<file path="config.mk">
export PLATFORM = asap7
export DESIGN_NAME = wb_regfile_flat
export DESIGN_NICKNAME = d
export VERILOG_FILES = /design/src/rtl/wb_regfile_pkg.sv /design/src/rtl/wb_regfile_if.sv /design/src/rtl/wb_scoreboard.sv /design/src/rtl/wb_regfile.sv /design/src/flat_wrapper.sv
export SDC_FILE = /design/constraint.sdc
export NUM_CORES = 2
export LEC_CHECK = 0
export ABC_AREA = 1
export ABC_CLOCK_PERIOD_IN_PS = 740
export BUFFER_PORTS_ARGS = -buffer_cell BUFx4_ASAP7_75t_R
export CAP_MARGIN = 20
export CORE_ASPECT_RATIO = 2
export CORE_MARGIN = 1
export CORE_UTILIZATION = 45
export CORNER = TC
export CTS_CLUSTER_DIAMETER = 5
export CTS_CLUSTER_SIZE = 8
export DETAILED_ROUTE_END_ITERATION = 10
export PLACE_DENSITY = 0.74
export SYNTH_ARGS = -nofsm -noshare
export SYNTH_HDL_FRONTEND = slang
export SYNTH_SLANG_ARGS = --single-unit
</file>
<file path="constraint.sdc">
# times in ps, capacitances in fF
create_clock -name clk_i -period 740 [get_ports clk_i]
set_input_delay 37 -clock clk_i [delete_from_list [all_inputs] [get_ports clk_i]]
set_output_delay 37 -clock clk_i [all_outputs]
set_load 10 [all_outputs]
</file>
<file path="src/rtl/wb_regfile_pkg.sv">
// Shared sizes, types and the write-back select helper for the WB stage register file.
// No logic of its own; latency n/a.
// No flow control; pure definitions.
package wb_regfile_pkg;

  localparam int XLEN = 32;
  localparam int NREG = 32;
  localparam int AW   = $clog2(NREG);

  typedef logic [XLEN-1:0] xlen_t;
  typedef logic [AW-1:0]   reg_addr_t;

  localparam reg_addr_t REG_X0 = 5'd0;

  // Loads return memory data, everything else commits the ALU result.
  function automatic xlen_t wb_select(input logic mem_to_reg, input xlen_t rdata, input xlen_t alu);
    return mem_to_reg ? rdata : alu;
  endfunction

endpackage

</file>
<file path="src/rtl/wb_regfile_if.sv">
// MEM_WB commit, ID read-port and issue/hazard signals between pipeline and register file.
// Wires only; no latency.
// No backpressure; stalls are decided by ID from load_hazard_o.
interface wb_regfile_if;
  import wb_regfile_pkg::*;

  logic      RegWrite_i;
  logic      MemtoReg_i;
  xlen_t     read_data_i;
  xlen_t     ALU_result_i;
  reg_addr_t rd_i;
  reg_addr_t rs1_addr_i;
  reg_addr_t rs2_addr_i;
  xlen_t     rs1_data_o;
  xlen_t     rs2_data_o;
  logic      issue_valid_i;
  logic      issue_load_i;
  reg_addr_t issue_rd_i;
  logic      flush_i;
  logic      load_hazard_o;

  // Register file side.
  modport slave (
    input  RegWrite_i, MemtoReg_i, read_data_i, ALU_result_i, rd_i,
    input  rs1_addr_i, rs2_addr_i,
    input  issue_valid_i, issue_load_i, issue_rd_i, flush_i,
    output rs1_data_o, rs2_data_o, load_hazard_o
  );

  // Pipeline side.
  modport master (
    output RegWrite_i, MemtoReg_i, read_data_i, ALU_result_i, rd_i,
    output rs1_addr_i, rs2_addr_i,
    output issue_valid_i, issue_load_i, issue_rd_i, flush_i,
    input  rs1_data_o, rs2_data_o, load_hazard_o
  );

endinterface

</file>
<file path="src/rtl/wb_scoreboard.sv">
// Per-register "load in flight" bits and load-use hazard lookup for two read addresses.
// Pending bits update at posedge; hazard output is combinational from state and WB inputs.
// No backpressure; hazard is advisory to the ID stall logic.
module wb_scoreboard
  import wb_regfile_pkg::*;
(
  input  logic      clk_i,
  input  logic      rst_i,
  input  logic      set_vld_i,   // load issued this cycle
  input  reg_addr_t set_rd_i,
  input  logic      clr_vld_i,   // load writing back this cycle
  input  reg_addr_t clr_rd_i,
  input  logic      flush_i,
  input  reg_addr_t rs1_addr_i,
  input  reg_addr_t rs2_addr_i,
  output logic      hazard_o
);

  logic [NREG-1:0] pending_q;
  logic [NREG-1:0] pending_d;
  logic            rs1_pend;
  logic            rs2_pend;

  // Next pending state: flush first, then writeback clear, then issue set so a newer load wins.
  always_comb begin
    pending_d = flush_i ? '0 : pending_q;
    if (clr_vld_i && clr_rd_i != REG_X0) begin
      pending_d[clr_rd_i] = 1'b0;
    end
    if (set_vld_i && set_rd_i != REG_X0) begin
      pending_d[set_rd_i] = 1'b1;
    end
    pending_d[0] = 1'b0;
  end

  // Pending register; reset overrides flush and issue.
  always_ff @(posedge clk_i) begin
    if (rst_i) begin
      pending_q <= '0;
    end else begin
      pending_q <= pending_d;
    end
  end

  // A load committing this cycle is served by the bypass, so it is not a hazard.
  assign rs1_pend = (rs1_addr_i != REG_X0) && pending_q[rs1_addr_i] &&
                    !(clr_vld_i && clr_rd_i == rs1_addr_i);
  assign rs2_pend = (rs2_addr_i != REG_X0) && pending_q[rs2_addr_i] &&
                    !(clr_vld_i && clr_rd_i == rs2_addr_i);
  assign hazard_o = rs1_pend || rs2_pend;

endmodule

</file>
<file path="src/rtl/wb_regfile.sv">
// WB stage: selects load/ALU value, commits to the 32x32 register file, serves two bypassed read ports.
// Commit at posedge; reads and hazard are combinational (0-cycle WB bypass).
// No backpressure; load_hazard_o tells ID to stall, read ports ignore pending state.
module wb_regfile
  import wb_regfile_pkg::*;
(
  input logic          clk_i,
  input logic          rst_i,
  wb_regfile_if.slave  bus
);

  xlen_t regs_q [NREG];
  xlen_t regs_d [NREG];
  xlen_t wb_data;
  logic  wb_commit;
  xlen_t rs1_data;
  xlen_t rs2_data;

  assign wb_data   = wb_select(bus.MemtoReg_i, bus.read_data_i, bus.ALU_result_i);
  assign wb_commit = bus.RegWrite_i && (bus.rd_i != REG_X0);

  // Next register-file contents: single write port, x0 never written.
  always_comb begin
    regs_d = regs_q;
    if (wb_commit) begin
      regs_d[bus.rd_i] = wb_data;
    end
  end

  // Register file storage with synchronous clear.
  always_ff @(posedge clk_i) begin
    if (rst_i) begin
      regs_q <= '{default: '0};
    end else begin
      regs_q <= regs_d;
    end
  end

  // Read ports: x0 reads zero, a same-cycle commit to the address is bypassed.
  always_comb begin
    rs1_data = regs_q[bus.rs1_addr_i];
    if (bus.RegWrite_i && bus.rd_i == bus.rs1_addr_i) begin
      rs1_data = wb_data;
    end
    if (bus.rs1_addr_i == REG_X0) begin
      rs1_data = '0;
    end
    rs2_data = regs_q[bus.rs2_addr_i];
    if (bus.RegWrite_i && bus.rd_i == bus.rs2_addr_i) begin
      rs2_data = wb_data;
    end
    if (bus.rs2_addr_i == REG_X0) begin
      rs2_data = '0;
    end
  end

  assign bus.rs1_data_o = rs1_data;
  assign bus.rs2_data_o = rs2_data;

  wb_scoreboard u_scoreboard (
    .clk_i      (clk_i),
    .rst_i      (rst_i),
    .set_vld_i  (bus.issue_valid_i && bus.issue_load_i),
    .set_rd_i   (bus.issue_rd_i),
    .clr_vld_i  (bus.RegWrite_i && bus.MemtoReg_i),
    .clr_rd_i   (bus.rd_i),
    .flush_i    (bus.flush_i),
    .rs1_addr_i (bus.rs1_addr_i),
    .rs2_addr_i (bus.rs2_addr_i),
    .hazard_o   (bus.load_hazard_o)
  );

endmodule

</file>
<file path="src/flat_wrapper.sv">
// flat-port wrapper written by rule: the top's interface ports become plain ports
module wb_regfile_flat import wb_regfile_pkg::*;
  (clk_i, rst_i, bus_RegWrite_i, bus_MemtoReg_i, bus_read_data_i, bus_ALU_result_i, bus_rd_i, bus_rs1_addr_i, bus_rs2_addr_i, bus_issue_valid_i, bus_issue_load_i, bus_issue_rd_i, bus_flush_i, bus_rs1_data_o, bus_rs2_data_o, bus_load_hazard_o);
  wb_regfile_if bus_i ();
  input logic clk_i;
  input logic rst_i;
  input wire logic [$bits(bus_i.RegWrite_i)-1:0] bus_RegWrite_i;
  input wire logic [$bits(bus_i.MemtoReg_i)-1:0] bus_MemtoReg_i;
  input wire logic [$bits(bus_i.read_data_i)-1:0] bus_read_data_i;
  input wire logic [$bits(bus_i.ALU_result_i)-1:0] bus_ALU_result_i;
  input wire logic [$bits(bus_i.rd_i)-1:0] bus_rd_i;
  input wire logic [$bits(bus_i.rs1_addr_i)-1:0] bus_rs1_addr_i;
  input wire logic [$bits(bus_i.rs2_addr_i)-1:0] bus_rs2_addr_i;
  input wire logic [$bits(bus_i.issue_valid_i)-1:0] bus_issue_valid_i;
  input wire logic [$bits(bus_i.issue_load_i)-1:0] bus_issue_load_i;
  input wire logic [$bits(bus_i.issue_rd_i)-1:0] bus_issue_rd_i;
  input wire logic [$bits(bus_i.flush_i)-1:0] bus_flush_i;
  output wire logic [$bits(bus_i.rs1_data_o)-1:0] bus_rs1_data_o;
  output wire logic [$bits(bus_i.rs2_data_o)-1:0] bus_rs2_data_o;
  output wire logic [$bits(bus_i.load_hazard_o)-1:0] bus_load_hazard_o;
  assign bus_i.RegWrite_i = bus_RegWrite_i;
  assign bus_i.MemtoReg_i = bus_MemtoReg_i;
  assign bus_i.read_data_i = bus_read_data_i;
  assign bus_i.ALU_result_i = bus_ALU_result_i;
  assign bus_i.rd_i = bus_rd_i;
  assign bus_i.rs1_addr_i = bus_rs1_addr_i;
  assign bus_i.rs2_addr_i = bus_rs2_addr_i;
  assign bus_i.issue_valid_i = bus_issue_valid_i;
  assign bus_i.issue_load_i = bus_issue_load_i;
  assign bus_i.issue_rd_i = bus_issue_rd_i;
  assign bus_i.flush_i = bus_flush_i;
  assign bus_rs1_data_o = bus_i.rs1_data_o;
  assign bus_rs2_data_o = bus_i.rs2_data_o;
  assign bus_load_hazard_o = bus_i.load_hazard_o;
  wb_regfile u_core (.clk_i(clk_i), .rst_i(rst_i), .bus(bus_i));
endmodule
</file>
* Yosys cells after proc, flatten, opt, wreduce, memory -nomap -nowiden
Index checks and enable logic that the tools add are counted.
Word-level totals: logic and storage cells 102, register bits after elaboration 1056
Cells by class: reductions and logical operators 25, muxes and demuxes 25, magnitude comparators 10, eq/ne operators 2, bitwise logic cells 6
Operators by type and width (count):
- bitwise mux 1024 bit | 1
- 2-to-1 mux 32 bit | 13
- binary-select mux 32 bit (select 5 bit) | 2
- demux 32 bit (select 5 bit) | 1
- AND 32 bit | 1
- NOT 32 bit | 1
- bitwise OR 32 bit | 1
- < comparator 5 x 6 -> 1 bit (second input constant) | 4
- nonzero test 5 bit | 4
- >= comparator 6 bit (second input constant) | 3
- NOT 5 -> 6 bit | 3
- logical AND 1 bit | 16
- binary-select mux 1 bit (select 5 bit) | 2
- demux 1 bit (select 5 bit) | 2
- equality test 5 bit | 2
- >= comparator 5 x 1 -> 1 bit (second input constant) | 2
- zero test 5 bit | 2
- < comparator 6 x 1 -> 1 bit (second input constant) | 1
- 2-to-1 mux 1 bit | 4
- zero test 1 bit | 2
- logical OR 1 bit | 1

* Depth between registers and ports, before layout
depth in word-level cells 9, mapped depth 12

* Hierarchy
Synthesis repeated with hierarchy kept, for this count alone.
Second synthesis, totals: cells, all modules 8307, area, all modules 984.033 µm²
Modules (own cells, without submodules):
- wb_regfile | area an instance 944.317 µm², sequential area each 289.267 µm², instances 1, cells an instance 7955
- wb_scoreboard | area an instance 39.716 µm², sequential area each 9.040 µm², instances 1, cells an instance 352

* Least setup slack after synthesis
Ideal clock, no wire load.
path type input to output, start input port bus_rs1_addr_i[1], end output port bus_rs1_data_o[18], buffers on the path 3, stages 9, arrival time 293.2 ps, data required time 703.0 ps, setup slack 409.8 ps, path through BUFx3 > INVx3 > NOR2x1 > OR3x1 > NOR3x2 > INVx2 > BUFx3 > BUFx3 > AOI21x1
Between the ends: cells in the longest elaborated chain, start to end 6, elaborated cells between the ends (all ways) 9, those cells by class 1 x eq/ne; 5 x mux; 1 x bitwise; 2 x reduce/logical
Ends and longest elaborated chain:
- from (decl) | line flat_wrapper.sv:12 | input wire logic [$bits(bus_i.rs1_addr_i)-1:0] bus_rs1_addr_i;
- NOT 5 -> 6 bit (not written as such) | line wb_regfile.sv:41 | rs1_data = regs_q[bus.rs1_addr_i];
- binary-select mux 32 bit (select 5 bit) | line wb_regfile.sv:41
- 2-to-1 mux 32 bit (not written as such) (2 in a row) | line wb_regfile.sv:41
- 2-to-1 mux 32 bit | line wb_regfile.sv:42 | if (bus.RegWrite_i && bus.rd_i == bus.rs1_addr_i) begin
- 2-to-1 mux 32 bit (*) | line wb_regfile.sv:45 | if (bus.rs1_addr_i == REG_X0) begin
- to (decl) | line flat_wrapper.sv:18 | output wire logic [$bits(bus_i.rs1_data_o)-1:0] bus_rs1_data_o;
Mark *: on every way between the ends. The rest lies on a longest branch, timed or not. The select of a mux whose other input is x is not followed.

* Worst setup path in the final report
start input port bus_rs1_addr_i[0], end output port bus_rs1_data_o[25]
Same word-level chain as after synthesis.

==> flow_metrics.py <==
metrics = {
    "outcome": {
        "status": "finished, violations left",
        "violations": "max-slew violations",
    },
    "pwr": {
        "peakVddDrop_uv": 2409,
        "p_leak_nw": 989.9,
        "p_per_area_mw_per_mm2": 5046,
    },
    "final_layout": {
        "drive_above_1_share_pct": 26.06,
        "fin_nets": 8321,
        "antenna_cells": 0,
        "utilization_pct": 48.31,
        "layout_commonest_cell": "OA21x2",
        "mostFrequentLayoutCells": "1394 x OA21x2, 1188 x AOI21x1, 1023 x DFFHQNx1, 937 x AO21x1, 828 x NOR2x1",
        "area_growth_pct": 6.732,
    },
    "synthesis": {
        "netlist_instances": 8454,
        "ys_ff_latch": 1023,
        "synth_top_flop_cell": "DFFHQNx1",
        "ys_warn_count": 1,
        "syn_avg_cell_area_sq_um": 0.1183,
        "yosysUniqueCellTypes": 40,
        "yosysSeqAreaShare_pct": 29.83,
        "synthArstFlopShare_pct": 0,
        "syn_nets": 8545,
        "syn_area_sq_um": 999.9,
    },
    "worst_setup_path": {
        "worst_path_largest_cell_delay_ps": 84,
        "cp.required_ps": 703,
        "cp-end-kind": "output port",
        "startpoint_type": "primary input",
        "path_common_cell": "AOI21x1",
        "reg2reg_to": "u_core.u_scoreboard.pending_q[4]",
        "r2r_slack_ps": 569,
        "critPathArrivalTime_ps": 584,
        "r2r.worst_path.cells": 5,
        "path_buf_inv": 4,
        "r2r-start": "u_core.u_scoreboard.pending_q[4]",
        "crit_type": "in2out",
        "path_max_fanout": 79,
        "critPathTopFamily": "buffers and inverters",
        "critPathSlowestCell": "INVx8",
        "crit_chain": "BUFx12 -> INVx8 -> BUFx6f -> NOR2x1 -> OAI21x1 -> AOI21x1 -> OAI21x1 -> AOI21x1 -> NOR2x1 -> AOI21x1 -> BUFx4",
    },
    "detailed_routing": {
        "route.vias.total": 85510,
        "wl_m4_mm": 6.529,
        "drt-initial-drc-count": 1457,
        "wirelength_mm": 38.33,
        "route.detailed.drc": 0,
        "wire_per_inst_um": 4.328,
        "wl_m2_mm": 9.028,
        "first_pass_iters": 7,
        "m3WireLength_mm": 19.01,
        "drt-vias-per-instance": 9.655,
        "antenna_left": 0,
    },
    "die": {
        "core_area_sq_mm": 0.002209,
        "start_util_pct": 45.26,
        "fp.dieW_um": 35.33,
        "rows": 246,
        "fp.dieArea_sq_mm": 0.002426,
        "ioPinCount": 156,
        "fp.dieH_um": 68.66,
    },
    "hold_path": {
        "min_to": "u_core.regs_q[354]",
        "min_path_type": "in2reg",
        "hold_depth": 5,
        "min_from": "bus_ALU_result_i[2]",
    },
    "place": {
        "port_buffers": 155,
        "dpl.hpwl_mm": 22.16,
        "place.gp.congestion": 0.6304,
    },
    "clock_network": {
        "cts_inserted_buffers": 155,
        "clockBufferDepth": 4,
        "path_clk_slew_ps": 11,
        "htreeDepth": 4,
        "clk_latency_ps": 120,
        "cts_tree": "done",
        "clockRootBuffer": "BUFx16f",
        "cts_sinks": 1023,
        "ctsResizeCount": 0,
    },
    "timing": {
        "finalHoldViolCount": 0,
        "drv_slew": 107,
        "tns_ps": 0,
        "worst_slew_pin_slew_ps": 365.9,
        "slew_headroom_pct": -14.33,
        "period_share_pct": 83.85,
        "grt_setup_unrepaired": "no",
        "fin_crit_ps": 620.5,
        "fin_skew_ps": 0,
        "clock.fmax_mhz": 1612,
        "setup_viol": 0,
    },
    "grt": {
        "grtUsagem4_pct": 6.865,
        "groute.layer.m2.usage_pct": 33.04,
        "grt_max_degree": 104,
        "busiest_layer": "M3",
        "grt_pass1_vias": 75820,
        "grt_overflow": 0,
        "gr-usage-m3_pct": 39.09,
        "grt_first_pass_wirelength_mm": 51.98,
        "grt.total_usage_pct": 18.42,
    },
    "job": {
        "max-cap-violations": 0,
    },
}
==> timing repair <==
action | 4_1_cts | 5_1_grt
setup buffers | 0 | 0
hold buffers | 132 | 0
setup endpoints to repair | 0 | 0
endpoints found under the hold margin | 232 | 0
==> tightest hold or removal path: cells and delay by family <==
| kind | cells | cell delay [ps] |
|---|---|---|
| AOI/OAI and AO/OA | 2 | 43 |
| buffers and inverters | 3 | 63 |
==> state kept, by name (all words and copies together) (netlist names) <==
register	cells
u_core.regs_q	992
u_core.u_scoreboard.pending_q	31
==> worst max-delay path by stage <==
stage	from	to	slack, ps	cells past startpoint
floorplan	bus_rs1_addr_i[1]	bus_rs1_data_o[18]	410	9
global placement	bus_rs2_addr_i[0]	bus_rs2_data_o[14]	188	10
detailed placement	bus_rs2_addr_i[0]	bus_rs2_data_o[14]	193	10
CTS	bus_rs2_addr_i[0]	bus_rs2_data_o[14]	192	10
global route	bus_rs2_addr_i[0]	bus_rs2_data_o[9]	148	10
finish	bus_rs1_addr_i[0]	bus_rs1_data_o[25]	119	11
==> synth_stat cells (2+ instances only) <==
| cell | count | area [sq um] |
|---|---|---|
| OA21x2 | 1394 | 142.3 |
| AOI21x1 | 1188 | 138.6 |
| DFFHQNx1 | 1023 | 298.3 |
| AO21x1 | 937 | 81.97 |
| NOR2x1 | 828 | 72.43 |
| BUFx2 | 716 | 52.20 |
| OAI21x1 | 685 | 79.90 |
| INVx1 | 676 | 29.57 |
| NAND2x1 | 398 | 34.82 |
| AND3x1 | 128 | 11.20 |
| BUFx3 | 83 | 7.261 |
| OR3x1 | 68 | 5.949 |
| AOI211x1 | 42 | 7.348 |
| OAI22x1 | 39 | 5.686 |
| NAND3x1 | 38 | 6.094 |
| AND2x2 | 30 | 2.624 |
| NOR3x1 | 27 | 4.330 |
| BUFx4 | 23 | 2.347 |
| BUFx5 | 19 | 2.216 |
| BUFx6f | 18 | 2.624 |
| AO22x1 | 14 | 1.837 |
| INVx2 | 14 | 0.8165 |
| AOI22x1 | 12 | 1.750 |
| OR4x1 | 12 | 1.225 |
| AOI221x1 | 9 | 1.837 |
| NAND2x2 | 5 | 0.7290 |
| XNOR2x2 | 5 | 0.8019 |
| BUFx4f | 4 | 0.4666 |
| XOR2x2 | 4 | 0.6415 |
| NOR2x2 | 3 | 0.4374 |
| INVx3 | 2 | 0.1458 |
| OR2x2 | 2 | 0.1750 |
==> power by group <==
part | switching, mW | leakage, nW | internal, mW
registers | 0.0181 | 224 | 1.69
logic | 0.529 | 654 | 0.270
clock network | 0.794 | 112 | 2.09
total | 1.34 | 990 | 4.04
==> logic make-up (layout without fill, tap and decap cells) <==
group,after synthesis,in the layout,synth area share (%)
simple gates,1544,1544,14.07
compound gates,4322,4322,46.16
flops,1023,1023,29.83
buf+inv,1556,1343,9.791
xor+xnor,9,9,0.1444
==> routing by layer <==
layer / share of wire (%) / vias to the layer above
M1: - / 28110
M2: 24 / 46040
M3: 50 / 9297
M4: 17 / 1935
M5: 9.2 / 82
M6: 0.22 / 48
M7: 0.42 / -
==> area by class of cell <==
class                           count  area [sq um]
Sequential cell                  1023         298.3
Multi-Input combinational cell   5875         603.7
Clock inverter                      2        0.2479
Inverter                          692         31.38
Tap cell                          616         17.96
Timing Repair Buffer              483         47.30
Clock buffer                      166         68.34
Fill cell                       10680          1142
==> per-stage QoR <==
step / hold slack [ps] / total power, mW / setup WS, ps / instances / area (sq um)
6_report: 12.07 / 5.386 / 119.5 / 8857 / 1067
2_1_floorplan: 49.39 / 2.366 / 409.8 / 8454 / 999.9
3_5_place_dp: 56.10 / 2.504 / 192.6 / 8557 / 989.0
5_1_grt: 12.84 / 5.436 / 148.4 / 8857 / 1067
3_3_place_gp: 55.64 / 2.499 / 188.5 / 8557 / 989.0
4_1_cts: 0.1661 / 5.345 / 192.2 / 8857 / 1067
No activity file was read; power rests on OpenSTA's default activity.
